## src/rtl/alu4_issue.sv

```systemverilog
// alu4_issue: issue/writeback controller for the 4-bit combinational ALU slice.
// It holds a 4 x 4-bit register file and accepts one instruction every three
// cycles over a valid/ready handshake. An accepted instruction moves through
// IDLE -> ISSUE -> WB. The ALU result is captured at the end of ISSUE and written
// back at the end of WB. res_valid pulses in the cycle after writeback, so an
// instruction accepted in that cycle already sees the new register value.
module alu4_issue #(
  parameter int CNT_W = 8
) (
  input  logic             clk,
  input  logic             rst_n,
  input  logic             in_valid,
  output logic             in_ready,
  input  logic [3:0]       in_op,
  input  logic [1:0]       in_rd,
  input  logic [1:0]       in_rs,
  input  logic [1:0]       in_rt,
  input  logic             ld_en,
  input  logic [1:0]       ld_addr,
  input  logic [3:0]       ld_data,
  output logic [3:0]       alu_op,
  output logic [3:0]       alu_lt,
  output logic [3:0]       alu_rt,
  input  logic [3:0]       alu_out,
  output logic             res_valid,
  output logic [1:0]       res_rd,
  output logic [3:0]       res_data,
  output logic [CNT_W-1:0] retired
);

  typedef enum logic [1:0] {
    IDLE  = 2'd0,
    ISSUE = 2'd1,
    WB    = 2'd2
  } state_t;

  state_t          state;
  logic [3:0][3:0] regs;
  logic [1:0]      rd_q;

  // The controller is ready only in IDLE. This is a direct decode of the state register.
  assign in_ready = (state == IDLE);

  // Sequencer, register file, ALU operand registers, and result/retire bookkeeping.
  always_ff @(posedge clk) begin
    if (!rst_n) begin
      state     <= IDLE;
      // NOTE: the register file is four small flops, not a RAM macro, and the
      // architected reset value of r0..r3 is zero, so it is cleared like any other state.
      regs      <= '0;
      rd_q      <= 2'd0;
      alu_op    <= 4'd0;
      alu_lt    <= 4'd0;
      alu_rt    <= 4'd0;
      res_valid <= 1'b0;
      res_rd    <= 2'd0;
      res_data  <= 4'd0;
      retired   <= '0;
    end else begin
      res_valid <= 1'b0;

      // NOTE: the direct load is written first. The WB writeback below goes to the
      // same array later in this block, so on an address collision the later
      // non-blocking assignment wins and the load is dropped.
      if (ld_en) begin
        regs[ld_addr] <= ld_data;
      end

      case (state)
        IDLE: begin
          if (in_valid) begin
            alu_op <= in_op;
            alu_lt <= regs[in_rs];
            alu_rt <= regs[in_rt];
            rd_q   <= in_rd;
            state  <= ISSUE;
          end
        end
        ISSUE: begin
          res_data <= alu_out;
          res_rd   <= rd_q;
          state    <= WB;
        end
        WB: begin
          regs[res_rd] <= res_data;
          res_valid    <= 1'b1;
          retired      <= retired + CNT_W'(1);
          state        <= IDLE;
        end
        default: begin
          state <= IDLE;
        end
      endcase
    end
  end

endmodule

```

## config.mk

```make
export PLATFORM = asap7
export DESIGN_NAME = alu4_issue
export DESIGN_NICKNAME = d
export VERILOG_FILES = /design/src/rtl/alu4_issue.sv
export SDC_FILE = /design/constraint.sdc
export NUM_CORES = 1
export LEC_CHECK = 0
export BUFFER_PORTS_ARGS = -buffer_cell BUFx3_ASAP7_75t_R
export CAP_MARGIN = 5
export CELL_PAD_IN_SITES_DETAIL_PLACEMENT = 1
export CELL_PAD_IN_SITES_GLOBAL_PLACEMENT = 1
export CORE_ASPECT_RATIO = 1.4
export CORE_MARGIN = 2
export CORE_UTILIZATION = 45
export CORNER = BC
export CTS_BUF_LIST = BUFx8_ASAP7_75t_R
export CTS_CLUSTER_SIZE = 25
export DETAILED_ROUTE_END_ITERATION = 8
export HOLD_SLACK_MARGIN = 10.0
export PLACE_DENSITY_LB_ADDON = 0.1
export SYNTH_ARGS = -nofsm -noshare
export SYNTH_HDL_FRONTEND = slang
export SYNTH_SLANG_ARGS = --single-unit
export TNS_END_PERCENT = 20
```

## constraint.sdc

```tcl
# times in ps, capacitances in fF
create_clock -name clk -period 190 [get_ports clk]
set_input_delay 9.5 -clock clk [delete_from_list [all_inputs] [get_ports clk]]
set_output_delay 9.5 -clock clk [all_outputs]
set_load 10 [all_outputs]
```

==> results of run 1 <==
-- worst paths after layout --
kind                         end  depth (start not counted)
max                     in_ready                          2
min           regs[9]$_SDFF_PN0_                          3
max reg2reg   regs[8]$_SDFF_PN0_                          4
min reg2reg  regs[15]$_SDFF_PN0_                          2
-- power by group --
part	switching [mW]	total, mW	internal [mW]
clock	0.141	0.273	0.132
combinational	0.126	0.226	0.100
sequential	0.0128	0.413	0.400
-- stage by stage --
step                instances  worst slack, ps  util [%]  hold WS, ps
floorplan                 301             11.3         -         20.6
global placement          410             20.8      53.7         31.3
detailed placement        410             20.5      53.7         31.4
CTS                       444             14.3      57.7         12.7
global route              444             9.17      57.7         12.6
finish                    444             14.3      57.7         13.3
-- cells by family after synthesis --
| logic type | count (synthesis) | synth area share (%) |
|---|---|---|
| simple gates | 100 | 25.3 |
| xor+xnor | 1 | 0.483 |
| compound gates | 84 | 25.2 |
| flops | 47 | 37.8 |
| buf+inv | 69 | 11.2 |
-- flip-flops by register name, summed over array words and instances (netlist names) --
name / cells
rd_q: 2
alu_rt: 4
res_data: 4
alu_op: 4
regs: 16
alu_lt: 4
res_rd: 2
state: 2
res_valid: 1
retired: 8
-- synth_stat cells --
cell type and n:
BUFx3 11, NOR2x1 7, OR5x1 1, BUFx2 8
AND2x2 7, AO21x2 1, BUFx6f 2, OA211x2 41
AND2x4 1, AND4x1 10, OR2x2 1, OR4x2 1
OR3x1 19, NAND2x2 1, AND5x1 3, OR4x1 2
AO221x1 7, DFFHQNx1 47, OAI21x1 1, OA21x2 10
XNOR2x1 1, AO21x1 24, AND3x1 21, INVx5 2
INVx1 46, NAND2x1 26
-- cells in the final DEF (no fill, tap or decap) --
master | Yosys | final
BUFx3 | 11 | 54
OR2x2 | 1 | 1
OA21x2 | 10 | 10
AND5x1 | 3 | 3
OAI21x1 | 1 | 1
NAND2x1 | 26 | 26
INVx3 | 0 | 1
INVx1 | 46 | 46
OR3x1 | 19 | 19
AO21x2 | 1 | 1
AND2x2 | 7 | 7
XNOR2x1 | 1 | 1
OA211x2 | 41 | 41
NOR2x1 | 7 | 7
AO221x1 | 7 | 7
AND3x1 | 21 | 21
BUFx2 | 8 | 26
INVx5 | 2 | 3
INVx6 | 0 | 1
OR4x2 | 1 | 1
BUFx8 | 0 | 5
AND4x1 | 10 | 10
AO21x1 | 24 | 24
OR5x1 | 1 | 1
OR4x1 | 2 | 2
DFFHQNx1 | 47 | 47
AND2x4 | 1 | 1
NAND2x2 | 1 | 1
-- final cells by class --
cell class,count,area share [%]
Timing Repair Buffer,80,14.9
Clock inverter,3,0.656
Clock buffer,5,1.97
Multi-Input combinational cell,185,41.6
Sequential cell,47,30.8
Tap cell,76,4.99
Inverter,48,4.99
-- tightest hold or removal path: stages --
cell	delay (ps)
BUFx3	13
AO221x1	18
OA211x2	23
-- metal layers --
metal  up-vias  routed length [µm]  GRT usage [%]
M1        1180                   -              -
M2        1517                 300           11.1
M3         140                 442           13.8
M4          36                  88           3.31
M5           0                  48           2.53
M6           0                   0              0
M7           -                   0              0
-- timing repair --
action	CTS	global route
endpoints found under the hold margin	27	0
setup buffers	0	0
hold buffers	26	0
==> qor.txt, run 1 <==
crit-path leading delay family: flip-flops
Total GRT Usage: 6.32%
CORE AREA: 77.0 µm²
FMAX: 5690 MHz
total negative slack: 0 ps
share of layout cells above drive strength 1: 41.6%
Final Setup Violations: 0
hpwl dp: 672 µm
Critical Path Start Type: register
vias in the first global route: 2876
Power, Total: 0.912 mW
mapped cell area: 36.3 µm²
Chip Height: 14.6 µm
Multi-input gate area: 18.5 µm²
max cap viols: 0
leakage power: 29.3 nW
CP max-delay cell: DFFHQNx1
Die X: 11.6 µm
Critical Path, Cell by Cell: AND2x4 -> BUFx3
H-tree levels: 2
post-cts resize count: 0
post-synth net total: 325
GP Congestion: 0.558
max-slew violations: 0
startpoint of the worst hold path: ld_data[1]
final period utilization: 92.5%
IO Count: 52
critical path arrival: 166 ps
Iter 0 DRT Violations: 79
Vias: 2873
fin crit period: 176 ps
min-delay worst type: in -> reg
Synth top area share: 37.8%
Synth cell types: 26
Post-DP Area: 41.4 µm²
Synthesis Warnings: 1
CTS sink cnt: 47
Final #Nets: 391
Port Buffer Count: 51
Peak VDD IR: 7.04 mV
cts bufs inserted: 5
CTS max path bufs: 2
skew final: 2.39 ps
Slew HR: 78.4%
worst reg2reg startpoint: state[0]$_SDFFE_PN0P_
Post-DRT Antenna Nets: 0
clk slew on worst S/H paths: 15 ps
CP max FO: 17
final instance area: 44.4 µm²
DRC Markers: 0
row count: 38
FF+latch count, synth: 47
Worst setup startpoint: state[0]$_SDFFE_PN0P_
Die Area: 169 µm²
Initial Utilization: 47.1%
CP peak stage delay: 63 ps
Pre-Repair DR Iteration Count: 4
synthesized netlist cell count: 301
WL final: 880 µm
DR vias/cell: 6.47
Hold Vio Cnt, Final: 0
CP bufs+invs: 1
Area Overhead vs Synth: 22.5%
diode count: 0
largest net degree at the start of global routing: 25
Critical Path Sink Type: output port
first-pass GRT wire length: 1380 µm
worst slew pin tran: 69.2 ps
Synth area leaders: DFFHQNx1 (38%), OA211x2 (13%), NAND2x1 (6.3%), AO21x1 (5.8%), INVx1 (5.5%)
register area: 13.7 µm²
Mapped Avg Cell Area: 0.120 µm²
sequential area share after synthesis: 37.8%
critical path class: reg -> out
worst skew pair latency: 38 ps
fill cell count: 595
status: finished, final reports clean
Clk Tree Root Cell: BUFx8
GRT overflow: 0
RSZ-0062 raised after global routing: false
worst reg2reg setup slack: 18 ps
WL/cell: 1.98 µm
critical path required time: 181 ps
TritonCTS clock tree: done
Synth area leader: DFFHQNx1
power per standard cell area: 20500 nW/µm²
Power figures use the tool's default switching activity.
==> run 2: changes to the inputs <==
--- a/config.mk
+++ b/config.mk
@@ -18,6 +18,7 @@
 export DETAILED_ROUTE_END_ITERATION = 8
 export HOLD_SLACK_MARGIN = 10.0
 export PLACE_DENSITY_LB_ADDON = 0.1
+export SETUP_SLACK_MARGIN = 30.0
 export SYNTH_ARGS = -nofsm -noshare
 export SYNTH_HDL_FRONTEND = slang
 export SYNTH_SLANG_ARGS = --single-unit
==> qor.txt, run 2 (same netlist as run 1, synthesis figures left out) <==
reg2reg path depth: 4 (unchanged)
WL/cell: 1.93 µm (-2.7%)
M4 wire len: 73 µm (-17%)
final worst slack: 29.9 ps (+15.6 ps)
TritonCTS clock tree: done
H-tree levels: 2 (unchanged)
Critical Path Start Type: register
Sw Pwr: 0.275 mW (-1.8%)
WL final: 872 µm (-0.91%)
Vias: 2916 (+1.5%)
clk slew on worst S/H paths: 14 ps (about the same)
first-pass GRT wire length: 1350 µm (-2.0%)
RSZ-0062 raised after global routing: true
cts bufs inserted: 5 (unchanged)
CORE AREA: 77.0 µm² (unchanged)
CP bufs+invs: 0 (-1)
most common cell after layout, fill and taps aside: BUFx3
CTS max path bufs: 2 (unchanged)
IO Count: 52 (unchanged)
DR vias/cell: 6.45 (-0.30%)
share of layout cells above drive strength 1: 43.9% (+2.3 points)
CP peak stage delay: 47 ps (-16 ps)
Post-DP Area: 41.5 µm² (+0.32%)
routed length on M2: 315 µm (+5.0%)
Hold Vio Cnt, Final: 0 (unchanged)
Peak VDD IR: 5.52 mV (-22%)
power per standard cell area: 20100 nW/µm² (-2.1%)
critical path class: reg -> reg
final period utilization: 84.2% (-8.2 points)
min-delay worst type: in -> reg
vias in the first global route: 2843 (-1.1%)
leakage power: 30.3 nW (+3.4%)
final instance area: 45.2 µm² (+1.8%)
row count: 38 (unchanged)
GRT overflow: 0 (unchanged)
Die Area: 169 µm² (unchanged)
Critical Path Sink Type: register
Final Instance Count excl. Fillers: 452 (+1.8%)
critical path required time: 225 ps (+45 ps)
register share of total power: 45.3% (about the same)
fin crit period: 160 ps (-15.6 ps)
Post-DRT Antenna Nets: 0 (unchanged)
Total GRT Usage: 6.13% (-0.19 points)
Area Overhead vs Synth: 24.7%
Pint: 0.635 mW (+0.34%)
Biggest register: regs
commonest non-fill, non-tap cells in the layout: BUFx3 (57), DFFHQNx1 (46), INVx1 (43)
total stage count of the critical path: 4 (+2)
CP max FO: 4 (-13)
Top Registers: regs: 16 flops, retired: 8 flops
fill cell count: 620 (+4.2%)
CP max-delay cell: DFFHQNx1
Clk Tree Root Cell: BUFx8
Comb power frac: 25.7% (+0.9 points)
crit-path leading delay family: simple AND/OR/NAND/NOR gates
skew final: 1.94 ps (-0.450 ps)
worst skew pair latency: 38 ps (about the same)
max cap viols: 0 (unchanged)
Initial Utilization: 47.1% (unchanged)
Pre-Repair DR Iteration Count: 4 (unchanged)
hpwl dp: 657 µm (-2.1%)
placed instance count: 411 (+0.24%)
Critical Path, Cell by Cell: OR2x2 -> OR5x1 -> OR4x1 -> AO21x2
max-slew violations: 0 (unchanged)
total negative slack: 0 ps (unchanged)
Power, Total: 0.910 mW (-0.31%)
FMAX: 6250 MHz (+9.8%)
worst slew pin tran: 56.9 ps (-12.3 ps)
critical path arrival: 195 ps (+29 ps)
Hold Crit Depth: 3 (unchanged)
Final #Nets: 399 (+2.0%)
wire length on M3: 440 µm (-0.45%)
max FFs per register: 16 (unchanged)
Clk pwr share: 29.0% (-0.9 points)
Iter 0 DRT Violations: 59 (-25%)
diode count: 0 (unchanged)
DRC Markers: 0 (unchanged)
largest net degree at the start of global routing: 25 (unchanged)
Post-Place Setup Slack: 20.7 ps (+0.154 ps)
Final Setup Violations: 0 (unchanged)
Port Buffer Count: 51 (unchanged)
switch share: 30.2% (-0.45 points)
status: finished, final reports clean
GP Congestion: 0.572 (+2.6%)
Chip Height: 14.6 µm (unchanged)
Slew HR: 82.2% (+3.9 points)
Die X: 11.6 µm (unchanged)
CTS sink cnt: 47 (unchanged)
run 2: changes by cell type in the layout (fill, tap and decap cells not counted):
cell	previous run	this run
DFFHQNx2	0	1
AND2x2	7	8
BUFx3	54	57
INVx5	3	2
INVx1	46	43
DFFHQNx1	47	46
BUFx4f	0	2
INVx3	1	0
BUFx6f	0	1
BUFx2	26	27
INVx2	0	5
run 2: area by class of cell:
cell class / count / area (µm²) / area share (%)
Sequential cell: 47 / 13.7 / 30.3
Clock buffer: 5 / 0.875 / 1.93
Multi-Input combinational cell: 186 / 18.6 / 41.1
Inverter: 48 / 2.26 / 5.00
Timing Repair Buffer: 87 / 7.33 / 16.2
Tap cell: 76 / 2.22 / 4.90
Clock inverter: 3 / 0.233 / 0.516
run 2: power by group through the flow:
stage | Combinational (mW) | Sequential (mW) | Clock [mW]
after global routing | 0.243 | 0.413 | 0.279
after detailed placement | 0.215 | 0.426 | 0
after CTS | 0.232 | 0.413 | 0.267
after global placement | 0.214 | 0.425 | 0
after floorplan | 0.174 | 0.423 | 0
final | 0.233 | 0.412 | 0.264
run 2: what timing repair did:
action	CTS	global route
gates cloned	0	1
setup buffers	2	3
hold endpoints to repair	26	0
hold buffers	27	0
resized for setup	3	0
setup endpoints to repair	14	3
pin swaps	1	2
run 2: worst paths after layout:
kind                                 start                 endpoint  slack, ps
hold / removal                  ld_data[1]       regs[9]$_SDFF_PN0_         14
hold reg to reg   res_data[1]$_SDFFE_PN0P_      regs[13]$_SDFF_PN0_         46
setup reg to reg   retired[1]$_SDFFE_PN0P_  retired[7]$_SDFFE_PN0P_         30
setup / recovery   retired[1]$_SDFFE_PN0P_  retired[7]$_SDFFE_PN0P_         30
run 2: worst register-to-register path, stage delays in order (launching register included):
cell	delay (ps)
DFFHQNx1	47
OR2x2	23
OR5x1	41
OR4x1	29
AO21x2	18
run 2: stage by stage:
stage                     hold slack, ps  utilization [%]
final                               13.7             58.7
after global placement              31.4             53.9
after floorplan                     20.6                -
after global routing                12.8             58.7
after CTS                           12.8             58.3
after detailed placement            31.4             53.9
run 2: routing by layer:
layer	GRT usage [%]	share of wire, %	vias up
M1	-	-	1197
M2	11.1	36	1557
M3	13.4	50	122
M4	2.82	8.4	40
M5	2.38	4.8	0
M6	0	0	0
M7	0	0	-
==> run 3: changes to the inputs <==
==> constraint.sdc (replaced) <==
# times in ps, capacitances in fF
create_clock -name clk -period 160 [get_ports clk]
set_input_delay 8 -clock clk [delete_from_list [all_inputs] [get_ports clk]]
set_output_delay 8 -clock clk [all_outputs]
set_load 10 [all_outputs]
==> qor.txt, run 3 (same netlist as run 1, synthesis figures left out) <==
status: finished, final reports clean
clk slew on worst S/H paths: 13 ps (about the same)
WL/cell: 2.00 µm (+3.7%)
Post-DRT Antenna Nets: 0 (unchanged)
vias in the first global route: 2982 (+4.9%)
fill cell count: 607 (-2.1%)
H-tree levels: 2 (unchanged)
share of layout cells above drive strength 1: 44.1% (+0.27 points)
critical path required time: 189 ps (-36 ps)
Critical Path, Cell by Cell: BUFx3 -> INVx2 -> AND3x1 -> AO221x1 -> OA211x2
leakage power: 31.6 nW (+4.1%)
Power, Total: 1.06 mW (+16%)
hpwl dp: 697 µm (+6.0%)
Biggest register: regs
CORE AREA: 77.0 µm² (unchanged)
Clk Tree Root Cell: BUFx8
hold_ws: 13.5 ps (-0.279 ps)
final instance area: 45.9 µm² (+1.5%)
FMAX: 6450 MHz (+3.3%)
switch share: 29.1% (-1.2 points)
M4 wire len: 73 µm (unchanged)
cts bufs inserted: 5 (unchanged)
TritonCTS clock tree: done
Iter 0 DRT Violations: 66 (+12%)
most common cell after layout, fill and taps aside: BUFx3
Peak VDD IR: 5.36 mV (-2.8%)
Pint: 0.751 mW (+18%)
largest net degree at the start of global routing: 34 (+36%)
worst slew pin tran: 61.6 ps (+4.73 ps)
CTS max path bufs: 2 (unchanged)
final period utilization: 96.9% (+13 points)
Final #Nets: 401 (+0.50%)
routed length on M2: 295 µm (-6.3%)
CP max FO: 7 (+3)
WL final: 904 µm (+3.7%)
Total GRT Usage: 6.51% (+0.38 points)
max cap viols: 0 (unchanged)
Critical Path Sink Type: register
wire length on M3: 502 µm (+14%)
max FFs per register: 16 (unchanged)
diode count: 0 (unchanged)
worst skew pair latency: 38 ps (about the same)
GRT overflow: 0 (unchanged)
critical path arrival: 184 ps (-11 ps)
Chip Height: 14.6 µm (unchanged)
Die X: 11.6 µm (unchanged)
max-slew violations: 0 (unchanged)
DR vias/cell: 6.54 (+1.4%)
IO Count: 52 (unchanged)
fin crit period: 155 ps (-5.11 ps)
worst reg2reg setup slack: 5 ps (-25 ps)
critical path class: reg -> reg
CP max-delay cell: DFFHQNx1
Final Setup Violations: 0 (unchanged)
total negative slack: 0 ps (unchanged)
Initial Utilization: 47.1% (unchanged)
skew final: 2.38 ps (+0.439 ps)
Comb power frac: 26.9% (+1.2 points)
CTS sink cnt: 47 (unchanged)
final core occ: 59.6% (+0.89 points)
Area Overhead vs Synth: 26.6%
Die Area: 169 µm² (unchanged)
power per standard cell area: 23100 nW/µm² (+15%)
min-delay worst type: in -> reg
row count: 38 (unchanged)
Vias: 2956 (+1.4%)
Top Registers: regs: 16 flops, retired: 8 flops
first-pass GRT wire length: 1440 µm (+6.7%)
Clk pwr share: 26.8% (-2.2 points)
Hold Vio Cnt, Final: 0 (unchanged)
commonest non-fill, non-tap cells in the layout: BUFx3 (59), DFFHQNx1 (47), INVx1 (43)
Pre-Repair DR Iteration Count: 4 (unchanged)
RSZ-0062 raised after global routing: true
Port Buffer Count: 51 (unchanged)
DRC Markers: 0 (unchanged)
GP Congestion: 0.568 (-0.66%)
Sw Pwr: 0.308 mW (+12%)
Post-DP Area: 42.2 µm² (+1.6%)
CP peak stage delay: 41 ps (-6 ps)
Critical Path Start Type: register
register share of total power: 46.3% (+1.0 points)
Slew HR: 80.8% (-1.5 points)
==> run 3: cell count changes in the layout (fill, tap and decap cells not counted), moves of 2 or more <==
cell	previous run	this run
BUFx6f	1	3
BUFx2	27	25
INVx2	5	1
INVx3	0	3
BUFx12f	0	2
BUFx3	57	59
==> run 3: final timing paths <==
path | from | to | depth (start not counted)
max | state[1]$_SDFFE_PN0P_ | regs[2]$_SDFF_PN0_ | 5
min | ld_data[1] | regs[9]$_SDFF_PN0_ | 3
max reg2reg | state[1]$_SDFFE_PN0P_ | regs[2]$_SDFF_PN0_ | 5
min reg2reg | res_data[3]$_SDFFE_PN0P_ | regs[15]$_SDFF_PN0_ | 2
==> run 3: what timing repair did <==
item,4_1_cts,5_1_grt
endpoints found under the setup margin,52,56
pin swaps,7,3
gates resized for setup,5,1
endpoints found under the hold margin,24,0
hold buffers,25,0
setup buffers,4,3
==> run 3: cell type report <==
| class | count | area [µm²] | share of cell area [%] |
|---|---|---|---|
| Inverter | 48 | 2.32 | 5.05 |
| Clock buffer | 5 | 0.875 | 1.91 |
| Multi-Input combinational cell | 185 | 18.7 | 40.7 |
| Clock inverter | 1 | 0.0437 | 0.0953 |
| Timing Repair Buffer | 90 | 8.06 | 17.6 |
| Tap cell | 76 | 2.22 | 4.83 |
| Sequential cell | 47 | 13.7 | 29.9 |
==> run 3: critical path, delay by kind of cell, from the launching register on <==
family	cells	cell delay, ps
AO/OA/AOI/OAI	2	44
flip-flops	1	41
AND/OR/NAND/NOR	1	33
buffers and inverters	2	28
==> run 3: per-layer routing <==
| metal | track usage [%] | part of all wire (%) | up-vias |
|---|---|---|---|
| M1 | - | - | 1198 |
| M2 | 10.8 | 33 | 1598 |
| M3 | 15.7 | 56 | 126 |
| M4 | 2.78 | 8.1 | 34 |
| M5 | 2.02 | 3.5 | 0 |
| M6 | 0 | 0 | 0 |
| M7 | 0 | 0 | - |
==> run 3: metrics by stage <==
stage / cells / worst slack [ps]
floorplan: 301 / 5.76
global placement: 414 / 5.87
detailed placement: 414 / 2.74
CTS: 449 / 2.05
global route: 452 / 0.803
finish: 452 / 5.04
==> run 3: power groups by stage <==
stage | combinational, mW | sequential (mW) | clock (mW)
2_1_floorplan | 0.207 | 0.502 | 0
3_3_place_gp | 0.260 | 0.504 | 0
3_5_place_dp | 0.261 | 0.504 | 0
4_1_cts | 0.283 | 0.491 | 0.285
5_1_grt | 0.296 | 0.492 | 0.295
6_report | 0.285 | 0.491 | 0.283
